The PDK used here is ASAP7 with modified .lib files: the timing, capacitance and power values were changed, while the .lef, .gds and wire RC files are unchanged. All results below are for the modified .lib, and differ from what the original PDK gives.

**src/rtl/uart_pkg.sv**
```systemverilog
// Shared UART definitions: receiver FSM states and the parity-bit rule used by
// both the transmitter and the receiver.
package uart_pkg;

    localparam int unsigned PARITY_MAX_W = 32;

    typedef enum logic [2:0] {
        IDLE,
        START,
        DATA,
        PARITY,
        STOP
    } state_t;

    // Expected parity bit: parity_type=0 -> ~^data, parity_type=1 -> ^data.
    function automatic logic parity_bit(input logic [PARITY_MAX_W-1:0] data,
                                        input logic                    parity_type);
        return parity_type ? (^data) : (~^data);
    endfunction

endpackage

```
**src/rtl/uart_rx_sync.sv**
```systemverilog
// Two-flop synchronizer for the serial line plus falling-edge detect on the
// synchronized value.
module uart_rx_sync (
    input  logic clk,
    input  logic reset,
    input  logic rx,
    output logic rx_s,
    output logic fall_c
);

    logic meta;
    logic rx_prev;

    always_ff @(posedge clk or posedge reset) begin
        if (reset) begin
            meta    <= 1'b1;
            rx_s    <= 1'b1;
            rx_prev <= 1'b1;
        end else begin
            meta    <= rx;
            rx_s    <= meta;
            rx_prev <= rx_s;
        end
    end

    assign fall_c = rx_prev & ~rx_s;

endmodule

```
**src/rtl/uart_rx.sv**
```systemverilog
// Oversampling UART receiver with optional parity, framing/overrun flags and a
// valid/ready output. Define UART_RX_MAJORITY_VOTE_EN for 2-of-3 bit voting.
module uart_rx
    import uart_pkg::*;
#(
    parameter int unsigned Data_Width   = 8,
    parameter int unsigned OverSampling = 16
) (
    input  logic                  clk,
    input  logic                  reset,
    input  logic                  rx,
    input  logic                  parity_en,
    input  logic                  parity_type,
    input  logic                  rx_ready,
    output logic [Data_Width-1:0] rx_data,
    output logic                  rx_valid,
    output logic                  parity_err,
    output logic                  frame_err,
    output logic                  overrun
);

    localparam int unsigned CNT_W = $clog2(OverSampling);
    localparam int unsigned BIT_W = (Data_Width > 1) ? $clog2(Data_Width) : 1;
    localparam int unsigned MID   = OverSampling / 2;
`ifdef UART_RX_MAJORITY_VOTE_EN
    localparam int unsigned DECIDE = MID + 1;
`else
    localparam int unsigned DECIDE = MID;
`endif

    logic rx_s;
    logic fall_c;

    uart_rx_sync u_sync (
        .clk    (clk),
        .reset  (reset),
        .rx     (rx),
        .rx_s   (rx_s),
        .fall_c (fall_c)
    );

    state_t                  state_q, state_d;
    logic [CNT_W-1:0]        cnt_q, cnt_d;
    logic [BIT_W-1:0]        bit_idx_q, bit_idx_d;
    logic [Data_Width-1:0]   shift_q, shift_d;
    logic                    par_err_q, par_err_d;
    logic                    par_en_q, par_en_d;
    logic                    par_type_q, par_type_d;
    logic [Data_Width-1:0]   rx_data_d;
    logic                    rx_valid_d, parity_err_d, frame_err_d, overrun_d;
    logic                    sample_c, last_c, bit_c, done_c, hs_c;
`ifdef UART_RX_MAJORITY_VOTE_EN
    logic                    maj_a_q, maj_a_d, maj_b_q, maj_b_d;
`endif

    always_ff @(posedge clk or posedge reset) begin
        if (reset) begin
            state_q    <= IDLE;
            cnt_q      <= '0;
            bit_idx_q  <= '0;
            shift_q    <= '0;
            par_err_q  <= 1'b0;
            par_en_q   <= 1'b0;
            par_type_q <= 1'b0;
            rx_data    <= '0;
            rx_valid   <= 1'b0;
            parity_err <= 1'b0;
            frame_err  <= 1'b0;
            overrun    <= 1'b0;
`ifdef UART_RX_MAJORITY_VOTE_EN
            maj_a_q    <= 1'b1;
            maj_b_q    <= 1'b1;
`endif
        end else begin
            state_q    <= state_d;
            cnt_q      <= cnt_d;
            bit_idx_q  <= bit_idx_d;
            shift_q    <= shift_d;
            par_err_q  <= par_err_d;
            par_en_q   <= par_en_d;
            par_type_q <= par_type_d;
            rx_data    <= rx_data_d;
            rx_valid   <= rx_valid_d;
            parity_err <= parity_err_d;
            frame_err  <= frame_err_d;
            overrun    <= overrun_d;
`ifdef UART_RX_MAJORITY_VOTE_EN
            maj_a_q    <= maj_a_d;
            maj_b_q    <= maj_b_d;
`endif
        end
    end

    always_comb begin
        state_d    = state_q;
        cnt_d      = last_c ? '0 : cnt_q + CNT_W'(1);
        bit_idx_d  = bit_idx_q;
        shift_d    = shift_q;
        par_err_d  = par_err_q;
        par_en_d   = par_en_q;
        par_type_d = par_type_q;
        done_c     = 1'b0;
        sample_c   = (cnt_q == CNT_W'(DECIDE));
        last_c     = (cnt_q == CNT_W'(OverSampling - 1));
`ifdef UART_RX_MAJORITY_VOTE_EN
        maj_a_d    = (cnt_q == CNT_W'(MID - 1)) ? rx_s : maj_a_q;
        maj_b_d    = (cnt_q == CNT_W'(MID)) ? rx_s : maj_b_q;
        bit_c      = (maj_a_q & maj_b_q) | (maj_a_q & rx_s) | (maj_b_q & rx_s);
`else
        bit_c      = rx_s;
`endif
        cnt_d      = last_c ? '0 : cnt_q + CNT_W'(1);

        case (state_q)
            IDLE: begin
                cnt_d = '0;
                if (fall_c) begin
                    state_d    = START;
                    bit_idx_d  = '0;
                    par_err_d  = 1'b0;
                    par_en_d   = parity_en;
                    par_type_d = parity_type;
                end
            end
            START: begin
                if (sample_c && bit_c) begin
                    state_d = IDLE;
                    cnt_d   = '0;
                end else if (last_c) begin
                    state_d = DATA;
                    cnt_d   = '0;
                end
            end
            DATA: begin
                // LSB arrives first, so shift in at the top.
                if (sample_c) begin
                    shift_d                 = shift_q >> 1;
                    shift_d[Data_Width-1]   = bit_c;
                end
                if (last_c) begin
                    if (bit_idx_q == BIT_W'(Data_Width - 1)) begin
                        state_d = par_en_q ? PARITY : STOP;
                        cnt_d   = '0;
                    end else begin
                        bit_idx_d = bit_idx_q + BIT_W'(1);
                    end
                end
            end
            PARITY: begin
                if (sample_c)
                    par_err_d = bit_c ^ parity_bit(PARITY_MAX_W'(shift_q), par_type_q);
                if (last_c) begin
                    state_d = STOP;
                    cnt_d   = '0;
                end
            end
            STOP: begin
                if (sample_c) begin
                    done_c  = 1'b1;
                    state_d = IDLE;
                    cnt_d   = '0;
                end
            end
            default: begin
                state_d = IDLE;
                cnt_d   = '0;
            end
        endcase
    end

    // Output holding register: load, drop (overrun) or consume.
    always_comb begin
        rx_data_d    = rx_data;
        rx_valid_d   = rx_valid;
        parity_err_d = parity_err;
        frame_err_d  = frame_err;
        overrun_d    = overrun;
        hs_c         = rx_valid & rx_ready;

        if (hs_c)
            overrun_d = 1'b0;

        if (done_c) begin
            if (!rx_valid || rx_ready) begin
                rx_data_d    = shift_q;
                rx_valid_d   = 1'b1;
                parity_err_d = par_en_q & par_err_q;
                frame_err_d  = ~bit_c;
            end else begin
                overrun_d = 1'b1;
            end
        end else if (hs_c) begin
            rx_valid_d = 1'b0;
        end
    end

endmodule

```
**config.mk**
```make
export PLATFORM = asap7
export DESIGN_NAME = uart_rx
export DESIGN_NICKNAME = d
export VERILOG_FILES = /design/src/rtl/uart_pkg.sv /design/src/rtl/uart_rx_sync.sv /design/src/rtl/uart_rx.sv
export SDC_FILE = /design/constraint.sdc
export NUM_CORES = 1
export LEC_CHECK = 0
export ABC_AREA = 0
export BC_NLDM_LIB_FILES = /design/modified/asap7sc7p5t_AO_RVT_FF_nldm_211120.lib /design/modified/asap7sc7p5t_INVBUF_RVT_FF_nldm_220122.lib /design/modified/asap7sc7p5t_OA_RVT_FF_nldm_211120.lib /design/modified/asap7sc7p5t_SIMPLE_RVT_FF_nldm_211120.lib /design/modified/asap7sc7p5t_SEQ_RVT_FF_nldm_220123.lib
export BUFFER_PORTS_ARGS = -buffer_cell BUFx2_ASAP7_75t_R
export CAP_MARGIN = 20
export CORE_UTILIZATION = 27
export CORNER = BC
export CTS_CLUSTER_SIZE = 28
export DETAILED_ROUTE_END_ITERATION = 12
export GPL_TIMING_DRIVEN = 0
export SYNTH_ARGS = -nofsm -noshare
export SYNTH_HDL_FRONTEND = slang
export SYNTH_SLANG_ARGS = --single-unit
```
**constraint.sdc**
```tcl
# times in ps, capacitances in fF
create_clock -name clk -period 300 [get_ports clk]
set_input_delay 60 -clock clk [delete_from_list [all_inputs] [get_ports clk]]
set_output_delay 60 -clock clk [all_outputs]
set_load 5 [all_outputs]
```
**asap7_excerpts/config.mk**
```make
# From asap7/config.mk (excerpt)
# The design's config.mk overrides what is set with ?=.
export DONT_USE_CELLS          = *x1p*_ASAP7* *xp*_ASAP7*
export DONT_USE_CELLS          += SDF* ICG*
export MIN_ROUTING_LAYER       ?= M2
export MIN_CLK_ROUTING_LAYER   ?= M4
export MAX_ROUTING_LAYER       ?= M7
```
**asap7_excerpts/tech.lef**
```lef
# From asap7/lef/asap7_tech_1x_201209.lef (excerpt)
LAYER M2
  TYPE ROUTING ;
  DIRECTION HORIZONTAL ;
  WIDTH 0.018 ;
  PITCH 0.045 0.036 ;
END M2
LAYER M3
  TYPE ROUTING ;
  DIRECTION VERTICAL ;
  PITCH 0.036 ;
  WIDTH 0.018 ;
END M3
LAYER M4
  TYPE ROUTING ;
  DIRECTION HORIZONTAL ;
  PITCH 0.048 ;
  WIDTH 0.024 ;
END M4
LAYER M5
  TYPE ROUTING ;
  DIRECTION VERTICAL ;
  PITCH 0.048 ;
  WIDTH 0.024 ;
END M5
LAYER M6
  TYPE ROUTING ;
  DIRECTION HORIZONTAL ;
  PITCH 0.064 ;
  WIDTH 0.032 ;
END M6
LAYER M7
  TYPE ROUTING ;
  DIRECTION VERTICAL ;
  PITCH 0.064 ;
  WIDTH 0.032 ;
  TYPE ROUTING ;
  DIRECTION VERTICAL ;
END M7
# From asap7/lef/asap7sc7p5t_28_R_1x_220121a.lef (excerpt)
SITE asap7sc7p5t
  CLASS CORE ;
  SIZE 0.054 BY 0.270 ;
END asap7sc7p5t
```
**asap7_excerpts/setRC.tcl**
```tcl
# From asap7/setRC.tcl (excerpt)
# Resistance in kohm and capacitance in fF, per um of wire. Final timing uses extracted values instead.
set_layer_rc -layer M2 -resistance 4.62311E-02 -capacitance 1.84542E-01
set_layer_rc -layer M3 -resistance 3.63251E-02 -capacitance 1.53955E-01
set_layer_rc -layer M4 -resistance 2.03083E-02 -capacitance 1.89434E-01
set_layer_rc -layer M5 -resistance 1.93005E-02 -capacitance 1.71593E-01
set_layer_rc -layer M6 -resistance 1.18619E-02 -capacitance 1.76146E-01
set_layer_rc -layer M7 -resistance 1.25311E-02 -capacitance 1.47030E-01
set_wire_rc -signal -resistance 3.23151E-02 -capacitance 1.73323E-01
set_wire_rc -clock -resistance 5.13971E-02 -capacitance 1.44549E-01
```
**asap7_excerpts/modified/cells.lib**
```liberty
/* Modified .lib (not the original ASAP7 values) */
/* An excerpt, not the whole library; the values are the modified ones that the flow read. It holds,
   for a selection of cell families, the type with the most total area after synthesis of the first
   run. Some cells of the worst setup path after layout of the first run are included. Some of that
   path's arcs have their delay table, with only the index points near the path's slews and loads.
   Of an arc's conditions, only those that set its delay on the path are kept. The other tables are
   samples, cut to their first index points. All files have the units and conditions of the first.
   Everything else is left out. */
/* /design/modified/asap7sc7p5t_AO_RVT_FF_nldm_211120.lib (modified) */
library (asap7sc7p5t_AO_RVT_FF_nldm_211120) {
  delay_model : table_lookup;
  capacitive_load_unit (1,ff);
  leakage_power_unit : "1pW";
  time_unit : "1ps";
  voltage_unit : "1V";
  nom_voltage : 0.77;
  lu_table_template (delay_template_7x7_x1) {
    variable_1 : input_net_transition;
    variable_2 : total_output_net_capacitance;
  }
  power_lut_template (power_template_7x7_x1) {
    variable_1 : input_transition_time;
    variable_2 : total_output_net_capacitance;
  }
  cell (AOI21x1_ASAP7_75t_R) {
    area : 0.11664;
    leakage_power () {
      value : 45.2439;
    }
    pin (Y) {
      direction : output;
      function : "(!A1 * !B) + (!A2 * !B)";
      timing () {
        related_pin : "A1";
        timing_sense : negative_unate;
        timing_type : combinational;
        cell_rise (delay_template_7x7_x1) {
          index_1 ("5, 10");
          index_2 ("0.36, 0.72, 1.44");
          values ( \
            "5.01324, 5.88367, 7.54215", \
            "5.80301, 6.77067, 8.45788" \
          );
        }
      }
      internal_power () {
        related_pin : "B";
        when : "(!A1 * !A2)";
        rise_power (power_template_7x7_x1) {
          index_1 ("5, 10, 20");
          index_2 ("0.36, 0.72");
          values ( \
            "0.214368, 0.217524", \
            "0.21076, 0.212511", \
            "0.213562, 0.214188" \
          );
        }
      }
    }
    pin (A1) {
      direction : input;
      capacitance : 1.23979;
    }
    pin (A2) {
      direction : input;
      capacitance : 1.08977;
    }
    pin (B) {
      direction : input;
      capacitance : 1.24162;
    }
  }
}
/* /design/modified/asap7sc7p5t_INVBUF_RVT_FF_nldm_220122.lib (modified) */
library (asap7sc7p5t_INVBUF_RVT_FF_nldm_211120) {
  lu_table_template (delay_template_7x7_x1) {
    variable_1 : input_net_transition;
    variable_2 : total_output_net_capacitance;
  }
  power_lut_template (power_template_7x7_x1) {
    variable_1 : input_transition_time;
    variable_2 : total_output_net_capacitance;
  }
  cell (BUFx2_ASAP7_75t_R) {
    area : 0.0729;
    leakage_power () {
      value : 68.7131;
    }
    pin (Y) {
      direction : output;
      function : "A";
    }
    pin (A) {
      direction : input;
      capacitance : 0.484715;
    }
  }
  cell (BUFx3_ASAP7_75t_R) {
    area : 0.08748;
    pin (Y) {
      direction : output;
      function : "A";
      timing () {
        related_pin : "A";
        timing_sense : positive_unate;
        timing_type : combinational;
        cell_fall (delay_template_7x7_x1) {
          index_1 ("5, 10, 20, 40");
          index_2 ("5.76, 11.52");
          values ( \
            "15.1819, 19.5958", \
            "16.6616, 21.0772", \
            "19.5003, 23.9277", \
            "23.9463, 28.4608" \
          );
        }
      }
    }
    pin (A) {
      direction : input;
      capacitance : 0.582551;
    }
  }
  cell (INVx1_ASAP7_75t_R) {
    area : 0.04374;
    leakage_power () {
      value : 27.7238;
    }
    pin (Y) {
      direction : output;
      function : "!A";
      internal_power () {
        related_pin : "A";
        rise_power (power_template_7x7_x1) {
          index_1 ("5, 10, 20");
          index_2 ("0.72, 1.44");
          values ( \
            "0.0921073, 0.094862", \
            "0.0886835, 0.0903414", \
            "0.0898794, 0.0905272" \
          );
        }
      }
    }
    pin (A) {
      direction : input;
      capacitance : 0.663205;
    }
  }
  cell (INVx2_ASAP7_75t_R) {
    area : 0.05832;
    pin (Y) {
      direction : output;
      function : "!A";
      timing () {
        related_pin : "A";
        timing_sense : negative_unate;
        timing_type : combinational;
        cell_fall (delay_template_7x7_x1) {
          index_1 ("20, 40, 80");
          index_2 ("1.44, 2.88");
          values ( \
            "5.62227, 7.87652", \
            "7.05578, 10.1022", \
            "8.71776, 12.7594" \
          );
        }
      }
    }
    pin (A) {
      direction : input;
      capacitance : 1.28084;
    }
  }
}
/* /design/modified/asap7sc7p5t_OA_RVT_FF_nldm_211120.lib (modified) */
library (asap7sc7p5t_OA_RVT_FF_nldm_211120) {
  lu_table_template (delay_template_7x7_x1) {
    variable_1 : input_net_transition;
    variable_2 : total_output_net_capacitance;
  }
  cell (OA21x2_ASAP7_75t_R) {
    area : 0.10206;
    leakage_power () {
      value : 55.6447;
    }
    pin (Y) {
      direction : output;
      function : "(A1 * B) + (A2 * B)";
    }
    pin (A1) {
      direction : input;
      capacitance : 0.581256;
    }
    pin (A2) {
      direction : input;
      capacitance : 0.609581;
    }
    pin (B) {
      direction : input;
      capacitance : 0.598142;
    }
  }
  cell (OAI21x1_ASAP7_75t_R) {
    area : 0.11664;
    pin (Y) {
      direction : output;
      function : "(!A1 * !A2) + (!B)";
      timing () {
        related_pin : "B";
        timing_sense : negative_unate;
        timing_type : combinational;
        when : "(!A1 * A2)";
        cell_rise (delay_template_7x7_x1) {
          index_1 ("5, 10, 20");
          index_2 ("0.72, 1.44, 2.88");
          values ( \
            "5.77958, 7.09651, 9.69348", \
            "7.38606, 9.0592, 11.8297", \
            "9.61179, 11.8875, 15.5073" \
          );
        }
      }
    }
    pin (A1) {
      direction : input;
      capacitance : 1.16486;
    }
    pin (A2) {
      direction : input;
      capacitance : 1.01418;
    }
    pin (B) {
      direction : input;
      capacitance : 1.29616;
    }
  }
}
/* /design/modified/asap7sc7p5t_SIMPLE_RVT_FF_nldm_211120.lib (modified) */
library (asap7sc7p5t_SIMPLE_RVT_FF_nldm_250407) {
  lu_table_template (delay_template_7x7) {
    variable_1 : input_net_transition;
    variable_2 : total_output_net_capacitance;
  }
  cell (AND2x2_ASAP7_75t_R) {
    area : 0.08748;
    cell_leakage_power : 63.0588;
    leakage_power () {
      value : 63.0588;
    }
    pin (Y) {
      direction : output;
      function : "(A * B)";
      timing () {
        related_pin : "A";
        timing_sense : positive_unate;
        timing_type : combinational;
        cell_rise (delay_template_7x7) {
          index_1 ("5, 10, 20");
          index_2 ("1.44, 2.88");
          values ( \
            "12.3142, 14.4228", \
            "13.1362, 15.2427", \
            "14.6031, 16.7208" \
          );
        }
      }
    }
    pin (A) {
      direction : input;
      capacitance : 0.452422;
    }
    pin (B) {
      direction : input;
      capacitance : 0.461609;
    }
  }
  cell (NAND2x1_ASAP7_75t_R) {
    area : 0.08748;
    cell_leakage_power : 38.7021;
    leakage_power () {
      value : 38.7021;
    }
    pin (Y) {
      direction : output;
      function : "(!A) + (!B)";
      timing () {
        related_pin : "A";
        timing_sense : negative_unate;
        timing_type : combinational;
        cell_rise (delay_template_7x7) {
          index_1 ("5, 10, 20");
          index_2 ("0.72, 1.44, 2.88");
          values ( \
            "6.66925, 8.39119, 11.7384", \
            "8.07882, 9.81105, 13.181", \
            "10.5731, 12.6342, 16.137" \
          );
        }
      }
    }
    pin (A) {
      direction : input;
      capacitance : 0.927923;
    }
    pin (B) {
      direction : input;
      capacitance : 0.929273;
    }
  }
  cell (NOR2x1_ASAP7_75t_R) {
    area : 0.08748;
    cell_leakage_power : 20.1841;
    leakage_power () {
      value : 20.1841;
    }
    pin (Y) {
      direction : output;
      function : "(!A * !B)";
      timing () {
        related_pin : "A";
        timing_sense : negative_unate;
        timing_type : combinational;
        cell_rise (delay_template_7x7) {
          index_1 ("5, 10, 20");
          index_2 ("0.72, 1.44, 2.88");
          values ( \
            "6.24663, 7.9858, 11.3874", \
            "7.36866, 9.16334, 12.5819", \
            "8.8142, 10.9539, 14.7526" \
          );
        }
      }
    }
    pin (A) {
      direction : input;
      capacitance : 1.27464;
    }
    pin (B) {
      direction : input;
      capacitance : 1.2919;
    }
  }
  cell (OR3x1_ASAP7_75t_R) {
    area : 0.08748;
    cell_leakage_power : 64.798;
    leakage_power () {
      value : 64.798;
    }
    pin (Y) {
      direction : output;
      function : "(A) + (B) + (C)";
      timing () {
        related_pin : "C";
        timing_sense : positive_unate;
        timing_type : combinational;
        cell_fall (delay_template_7x7) {
          index_1 ("10, 20");
          index_2 ("0.72, 1.44");
          values ( \
            "22.4894, 25.2865", \
            "24.3454, 27.1296" \
          );
        }
      }
    }
    pin (A) {
      direction : input;
      capacitance : 0.699454;
    }
    pin (B) {
      direction : input;
      capacitance : 0.65611;
    }
    pin (C) {
      direction : input;
      capacitance : 0.691507;
    }
  }
  cell (OR4x1_ASAP7_75t_R) {
    area : 0.10206;
    pin (Y) {
      direction : output;
      function : "(A) + (B) + (C) + (D)";
      timing () {
        related_pin : "B";
        timing_sense : positive_unate;
        timing_type : combinational;
        cell_fall (delay_template_7x7) {
          index_1 ("10, 20, 40");
          index_2 ("0.72, 1.44, 2.88");
          values ( \
            "26.9075, 30.0418, 35.1659", \
            "29.2406, 32.367, 37.4935", \
            "33.4369, 36.685, 41.8891" \
          );
        }
      }
    }
    pin (A) {
      direction : input;
      capacitance : 0.702915;
    }
    pin (B) {
      direction : input;
      capacitance : 0.6566;
    }
    pin (C) {
      direction : input;
      capacitance : 0.655197;
    }
    pin (D) {
      direction : input;
      capacitance : 0.674574;
    }
  }
  cell (TIEHIx1_ASAP7_75t_R) {
    area : 0.04374;
    cell_leakage_power : 0.397829;
    leakage_power () {
      value : 0.397829;
    }
    pin (H) {
      direction : output;
      function : "1";
    }
  }
  cell (XNOR2x1_ASAP7_75t_R) {
    area : 0.17496;
    cell_leakage_power : 67.8344;
    leakage_power () {
      value : 67.8344;
    }
    pin (Y) {
      direction : output;
      function : "(A * B) + (!A * !B)";
      timing () {
        related_pin : "A";
        timing_sense : non_unate;
        timing_type : combinational;
        cell_rise (delay_template_7x7) {
          index_1 ("5, 10, 20");
          index_2 ("0.72, 1.44");
          values ( \
            "9.41502, 11.9307", \
            "11.4066, 13.8749", \
            "14.5512, 17.6111" \
          );
        }
      }
    }
    pin (A) {
      direction : input;
      capacitance : 1.96703;
    }
    pin (B) {
      direction : input;
      capacitance : 1.98811;
    }
  }
}
/* /design/modified/asap7sc7p5t_SEQ_RVT_FF_nldm_220123.lib (modified) */
library (asap7sc7p5t_SEQ_RVT_FF_nldm_220123) {
  lu_table_template (delay_template_7x7) {
    variable_1 : input_net_transition;
    variable_2 : total_output_net_capacitance;
  }
  power_lut_template (passive_power_template_7x1) {
    variable_1 : input_transition_time;
  }
  cell (DFFASRHQNx1_ASAP7_75t_R) {
    area : 0.37908;
    leakage_power () {
      value : 122.029;
    }
    pin (QN) {
      direction : output;
      function : "IQN";
      timing () {
        related_pin : "CLK";
        timing_sense : non_unate;
        timing_type : rising_edge;
        cell_rise (delay_template_7x7) {
          index_1 ("20, 40, 80");
          index_2 ("2.88, 5.76, 11.52");
          values ( \
            "58.1223, 69.2531, 88.221", \
            "62.6398, 73.7699, 92.73", \
            "68.5583, 79.6815, 98.6519" \
          );
        }
      }
    }
    pin (CLK) {
      direction : input;
      capacitance : 0.508184;
      internal_power () {
        when : "(!D * !RESETN * !SETN * !QN)";
        rise_power (passive_power_template_7x1) {
          index_1 ("5, 10, 20");
          values ( \
            "0.28098, 0.276914, 0.272976" \
          );
        }
      }
    }
    pin (D) {
      direction : input;
      capacitance : 0.629663;
    }
    pin (RESETN) {
      direction : input;
      capacitance : 0.810938;
    }
    pin (SETN) {
      direction : input;
      capacitance : 1.1761;
    }
    ff (IQN,IQNN) {
      clear : "!SETN";
      clocked_on : "CLK";
      next_state : "!D";
      preset : "!RESETN";
    }
  }
}
```
# results with the modified .lib
; The excerpt's cells in the synthesized netlist of the first run
[synth_cell_usage]
columns = cell, n, total_area_um2
row1 = DFFASRHQNx1, 36, 13.647
row2 = AOI21x1, 17, 1.983
row3 = INVx1, 27, 1.181
row4 = AND2x2, 12, 1.050
row5 = NAND2x1, 10, 0.875
row6 = XNOR2x1, 5, 0.875
row7 = OA21x2, 8, 0.816
row8 = NOR2x1, 6, 0.525
row9 = OAI21x1, 4, 0.467
row10 = OR3x1, 5, 0.437
row11 = OR4x1, 4, 0.408
row12 = BUFx2, 5, 0.364
row13 = BUFx3, 1, 0.087
row14 = INVx2, 1, 0.058
row15 = TIEHIx1, 1, 0.044
row16 = types not in the excerpt (14), 40, 4.447
row17 = total, 182, 27.265

; Slew, load and delay along the final worst setup path of the first run
; Extracted parasitics: loads include the wires, and delays are computed at the effective capacitance, not at the whole load.
[layout_launch]
kind = register -> register
launch_clock_arrival_ps = 32.8
[layout_arcs]
columns = cell, arc, edge_in_out, input_wire_delay_ps, input_slew_ps, output_load_fF, arc_delay_ps
row1 = DFFASRHQNx1, CLK -> QN, rise -> rise, 0.0, 20.5, 5.20, 66.8
row2 = INVx2, A -> Y, rise -> fall, 0.7, 48.5, 1.54, 7.6
row3 = OR4x1, D -> Y, fall -> fall, 0.1, 10.2, 3.89, 39.7
row4 = OR4x1, B -> Y, fall -> fall, 0.6, 29.8, 1.29, 33.8
row5 = BUFx3, A -> Y, fall -> fall, 0.1, 14.4, 7.33, 17.9
row6 = OR3x1, C -> Y, fall -> fall, 0.8, 16.1, 1.43, 26.3
row7 = OAI21x1, B -> Y, fall -> rise, 0.2, 13.6, 0.70, 8.1
[layout_capture]
arrival_ps = 235.6
required_ps = 317.5
path_slack_ps = 81.9

# results with the modified .lib
==> results of run 1 <==
[final cells by class]
cell class / instances / area [sq um]
inverters: 28 / 1.24
tie cells: 36 / 1.57
plain buffers: 6 / 0.452
multi-input cells: 111 / 11.9
clock buffers: 6 / 0.467
fillers: 485 / 64.1
repair buffers: 18 / 1.56
clock inverters: 1 / 0.0583
well taps: 72 / 2.10
flip-flops and latches: 36 / 13.6
[worst max-delay path, stage by stage, from the launching register on]
cell and delay, ps:
DFFASRHQNx1 67, INVx2 8, OR4x1 40, OR4x1 34, BUFx3 18, OR3x1 26
OAI21x1 8
[layer usage]
| layer | wire [um] | up-vias |
|---|---|---|
| M7 | 0 | - |
| M1 | - | 669 |
| M3 | 206 | 77 |
| M6 | 0 | 0 |
| M5 | 10 | 0 |
| M2 | 179 | 956 |
| M4 | 30 | 8 |
[where the power goes]
group	internal, mW	switching, mW	leakage, nW	total [mW]
clock	0.0168	0.0564	0.260	0.0732
sequential	0.126	0.0153	2.57	0.142
combinational	0.0367	0.0638	7.55	0.101
[logic make-up after synthesis]
family	synth area share, %
xor gates and xnor gates	6.74
and+or+nand+nor	18.8
AOI/OAI and AO/OA	18.0
other	0.160
buffers and inverters	6.20
DFF	50.1
[worst max path at each step]
stage	to	slack, ps	cells past startpoint
5_1_grt	parity_err	76	6
4_1_cts	par_err_q	81	5
3_3_place_gp	par_err_q	86	5
6_report	parity_err	82	6
2_1_floorplan	par_err_q	92	5
3_5_place_dp	par_err_q	86	5
[through the flow]
stage          power, mW  cell area [sq um]
2_1_floorplan      0.233               28.8
3_3_place_gp       0.244               32.1
3_5_place_dp       0.246               32.5
4_1_cts            0.319               33.0
5_1_grt            0.331               33.0
6_report           0.315               33.0
[sequential cells by signal, indices dropped and copies added (netlist names), 3 cells and up]
name / flops
bit_idx_q: 3
cnt_q: 4
rx_data: 8
shift_q: 8
state_q: 3
[placed cells by master (no fill, tap or decap), types with 2 or more instances in the layout]
| cell type | netlist | layout |
|---|---|---|
| INVx2 | 1 | 2 |
| AO21x1 | 8 | 8 |
| XNOR2x1 | 5 | 5 |
| XNOR2x2 | 5 | 5 |
| INVx1 | 27 | 27 |
| OR4x1 | 4 | 4 |
| OR3x1 | 5 | 5 |
| AND2x2 | 12 | 12 |
| NAND2x1 | 10 | 10 |
| AND4x1 | 2 | 2 |
| TIEHIx1 | 1 | 36 |
| BUFx2 | 5 | 27 |
| OR2x2 | 4 | 4 |
| DFFASRHQNx1 | 36 | 36 |
| OAI21x1 | 4 | 4 |
| OA21x2 | 8 | 8 |
| NOR2x1 | 6 | 6 |
| AOI21x1 | 17 | 17 |
| AND3x1 | 12 | 12 |
==> run_results.csv, run 1 <==
group,metric,value,unit
status,status,"completed",
grt,first_global_vias,1575,
routing,antenna_left,0,
critical_path,path_max_fanout,10,
synthesis,synth_seq_area_share,50.1,%
clock_tree,clk-insertion-delay-late,34,ps
worst_hold_path,hold_path.class,"input port to register",
synthesis,synthDistinctLibCells,29,
sta,post-route-min-period,218,ps
synthesis,synth_largest_type_area_fraction,50.1,%
clock_tree,cts_tree,"done",
sta,tns,0,ps
synthesis,synth.yosys.warnings,1,
power,static-leakage-power,10.4,nW
sta,timing.fmax,4590,MHz
grt,grt_most_used_layer,"M2",
clock_tree,post_cts.resized_instances,0,
grt,grt_overflow_total,0,
routing,routedWlPerCell,1.36,um
clock_tree,clk_path_buf_depth,2,
placed_design,globalplace.congestion,0.556,
grt,grt_max_degree,27,
sta,fin_ws,81.9,ps
finish,areaGrowthSynthToFinish,21.0,%
grt,global_route.usage.m4,1.30,%
die,initial_core_util,28.1,%
critical_path,crit_path_start,"cnt_q[0]",
critical_path,worst_r2r_path_depth,6,
grt,grt.m3_usage,7.05,%
critical_path,critical_path.reg2reg.endpoint,"parity_err",
synthesis,synth_cells,182,
sta,post-route-period-util,72.7,%
clock_tree,cts_buffers,5,
finish,layoutNonFillerInstCount,314,
die,rows,36,
routing,first_iter_violations,18,
die,die_area,145,sq um
synthesis,total_standard_cell_area_after_synthesis,27.3,sq um
synthesis,post-synth-top-area-cell,"DFFASRHQNx1",
power,worst_ir_drop_vdd,2.14,mV
die,num_io_pins,18,
sta,setup_viol,0,
grt,wire_length_of_the_first_global_routing_pass,731,um
die,die_h,12.0,um
sta,worst_slew_margin_rel,79.9,%
routing,drc,0,
finish,postLayoutCoreUtil,34.0,%
sta,fin_worst_hold_slack,20.2,ps
worst_hold_path,holdPathEnd,"u_sync.meta",
worst_hold_path,hold_depth,1,
placed_design,dp_worst_slack,85.7,ps
critical_path,r2r-start,"cnt_q[0]",
worst_hold_path,min-delay-start,"rx",
grt,grt.total_usage,3.80,%
critical_path,worst_ep_arrival_time,236,ps
sta,rsz0062_at_grt,"no",
critical_path,cp-end-kind,"register",
flow_run,drv_cap,0,
critical_path,cp_data_required_time,318,ps
routing,drt-total-wl,427,um
sta,timing_hold_violations_final,0,
synthesis,yosys-top-cells-area,"DFFASRHQNx1 (50%), AOI21x1 (7.3%), INVx1 (4.3%)",
placed_design,place_hpwl,324,um
critical_path,critPathLaunchType,"register",
power,power_per_cell_area,9560,nW/um^2
synthesis,synth.most_common_cell,"DFFASRHQNx1",
synthesis,syn_area_per_cell,0.150,sq um
critical_path,regToRegSetupSlack,82,ps
routing,route.vias.total,1710,
clock_tree,cts_hold_buf,0,
die,placeable_core_region,97.1,sq um
sta,worst_pin_slew,64.3,ps
clock_tree,postCtsSetupBuffers,0,
finish,layout-drive-gt1-share,26.9,%
synthesis,post_synth_most_frequent_cells,"DFFASRHQNx1 (36), INVx1 (27), AOI21x1 (17)",
critical_path,worstSetupPathType,"register to register",
clock_tree,clk_pin_slew,21,ps
synthesis,ys_ff_latch,36,
synthesis,postSynth.topFlopCell,"DFFASRHQNx1",
placed_design,port_buffers,17,
synthesis,async_flop_share,100,%
routing,detail_routed_via_count_per_cell,5.45,
routing,firstDrtPassIters,2,
finish,n_antenna_cell,0,
sta,slew_violations,0,
clock_tree,htreeDepth,2,
grt,use_m2,9.02,%
placed_design,dp_cells,307,
clock_tree,clock_sinks,36,
clock_tree,root_buffer,"BUFx2",
die,die_w,12.0,um
sta,skew,2.84,ps
finish,final_net_count,248,
(Power assumes the default switching activity.)
==> run 2, diff against run 1 <==
- clock period: 300 -> 220 ps (I/O delays scaled with it)
# results with the modified .lib
==> run_results.csv, run 2 (synthesis results as in run 1) <==
group,metric,value,unit
status,status,"completed",
routing,drt-total-wl,433,um
sta,setup_viol,0,
clock_tree,clk_path_buf_depth,2,
power,worst_ir_drop_vdd,2.92,mV
sta,timing.fmax,4670,MHz
critical_path,cp_data_required_time,238,ps
sta,rsz0062_at_grt,"yes",
finish,postLayoutCoreUtil,34.6,%
clock_tree,post_cts.resized_instances,0,
die,initial_core_util,28.1,%
grt,first_global_vias,1575,
placed_design,globalplace.congestion,0.556,
critical_path,critPathMaxStageDelay,62,ps
finish,layout_common_cells,"DFFASRHQNx1 (36), TIEHIx1 (36), INVx1 (27), BUFx2 (27), AOI21x1 (17)",
sta,worst_slew_margin_rel,79.8,%
clock_tree,clock_sinks,36,
flow_run,drv_cap,0,
critical_path,worst_path_most_repeated_cell,"OR4x1",
routing,first_iter_violations,16,
power,p_int,0.249,mW
finish,areaGrowthSynthToFinish,23.2,%
die,rows,36,
placed_design,place_hpwl,324,um
routing,drc,0,
finish,multi_input_comb_area,11.9,sq um
sta,slew_violations,0,
power,sequentialPowerShare,43.0,%
worst_hold_path,hold_path.class,"input port to register",
finish,reg.largest.list,"rx_data x8, shift_q x8, cnt_q x4",
critical_path,crit_path_cell_trace,"INVx1 > OR4x1 > OR4x1 > BUFx3 > OR3x1 > OAI21x1",
grt,grt_max_degree,27,
critical_path,worst_ep_arrival_time,232,ps
sta,fin_worst_hold_slack,4.09,ps
sta,skew,2.94,ps
finish,layout-drive-gt1-share,28.9,%
clock_tree,root_buffer,"BUFx2",
sta,worst_pin_slew,64.5,ps
critical_path,path_max_fanout,10,
sta,fin_ws,5.87,ps
clock_tree,clk-insertion-delay-late,34,ps
routing,detail_routed_via_count_per_cell,5.43,
sta,post-route-min-period,214,ps
critical_path,cpMaxStageDelayCell,"DFFASRHQNx1",
critical_path,cp-end-kind,"register",
die,placeable_core_region,97.1,sq um
placed_design,port_buffers,17,
finish,final_area,33.6,sq um
finish,filler_cell_count,485,
routing,firstDrtPassIters,2,
clock_tree,cts_buffers,5,
finish,n_antenna_cell,0,
critical_path,critPathTopFamily,"simple AND/OR/NAND/NOR gates",
critical_path,critPathLaunchType,"register",
die,num_io_pins,18,
grt,grt_overflow_total,0,
routing,routedWlPerCell,1.35,um
clock_tree,htreeDepth,2,
power,static-leakage-power,11.1,nW
power,share_comb_of_total_power,34.0,%
clock_tree,cts_tree,"done",
power,power.switching_fraction,42.9,%
grt,grt.total_usage,3.80,%
placed_design,dp_worst_slack,5.68,ps
routing,antenna_left,0,
sta,post-route-period-util,97.3,%
die,die_h,12.0,um
critical_path,critical_path_buf_inv_count,2,
sta,tns,0,ps
clock_tree,postCtsSetupBuffers,0,
finish,register_area,13.6,sq um
power,clock_power_share,23.0,%
routing,route.vias.total,1743,
sta,timing_hold_violations_final,0,
die,die_w,12.0,um
critical_path,worstSetupPathType,"register to register",
clock_tree,clk_pin_slew,21,ps
power,power_per_cell_area,13000,nW/um^2
grt,wire_length_of_the_first_global_routing_pass,731,um
power,power_switching,0.187,mW
placed_design,place_area,32.5,sq um
die,die_area,145,sq um
finish,final_net_count,255,
routing,m3RoutedLength,211,um
clock_tree,cts_hold_buf,0,
routing,wl_m2,184,um
routing,m4_length,27,um
==> run 2: cell count changes in the layout (fill, tap and decap cells not counted), sizes merged <==
cell,change
BUF,+7
==> run 2: final cells by class <==
| cell class | instances | share of cell area (%) |
|---|---|---|
| Multi-Input combinational cell | 111 | 35.4 |
| Clock buffer | 6 | 1.39 |
| Inverter | 28 | 3.69 |
| Tap cell | 72 | 6.25 |
| Buffer | 6 | 1.35 |
| Tie cell | 36 | 4.69 |
| Sequential cell | 36 | 40.6 |
| Clock inverter | 1 | 0.174 |
| Timing Repair Buffer | 25 | 6.47 |
==> run 2: final timing paths <==
path	slack, ps	endpoint	cells after the start	start
worst max-delay path	6	parity_err	6	cnt_q[1]
worst min-delay path	4	u_sync.meta	1	rx
worst max register to register	6	parity_err	6	cnt_q[1]
worst min register to register	34	u_sync.rx_s	1	u_sync.meta
max in group asynchronous	148	u_sync.rx_prev	3	reset
min in group asynchronous	15	bit_idx_q[0]	2	reset
==> run 2: per-layer routing <==
metal  part of all wire [%]  vias to the layer above  global-route usage, %
M1                        -                      684                      -
M6                        0                        0                      0
M7                        0                        -                      0
M3                       49                       66                   7.05
M2                       42                      985                   9.02
M5                      2.3                        0                   1.29
M4                      6.2                        8                   1.30
==> run 2: power by group through the flow <==
| stage | logic, mW | clock network (mW) | registers (mW) |
|---|---|---|---|
| after floorplan | 0.122 | 0 | 0.196 |
| after global placement | 0.135 | 0 | 0.198 |
| after detailed placement | 0.137 | 0 | 0.198 |
| after CTS | 0.138 | 0.104 | 0.193 |
| after global routing | 0.158 | 0.109 | 0.189 |
| final | 0.149 | 0.100 | 0.188 |
==> run 2: per-stage QoR <==
stage / std cells / power, mW
after floorplan: 217 / 0.318
after global placement: 306 / 0.333
after detailed placement: 307 / 0.335
after CTS: 314 / 0.435
after global routing: 321 / 0.457
final: 321 / 0.437
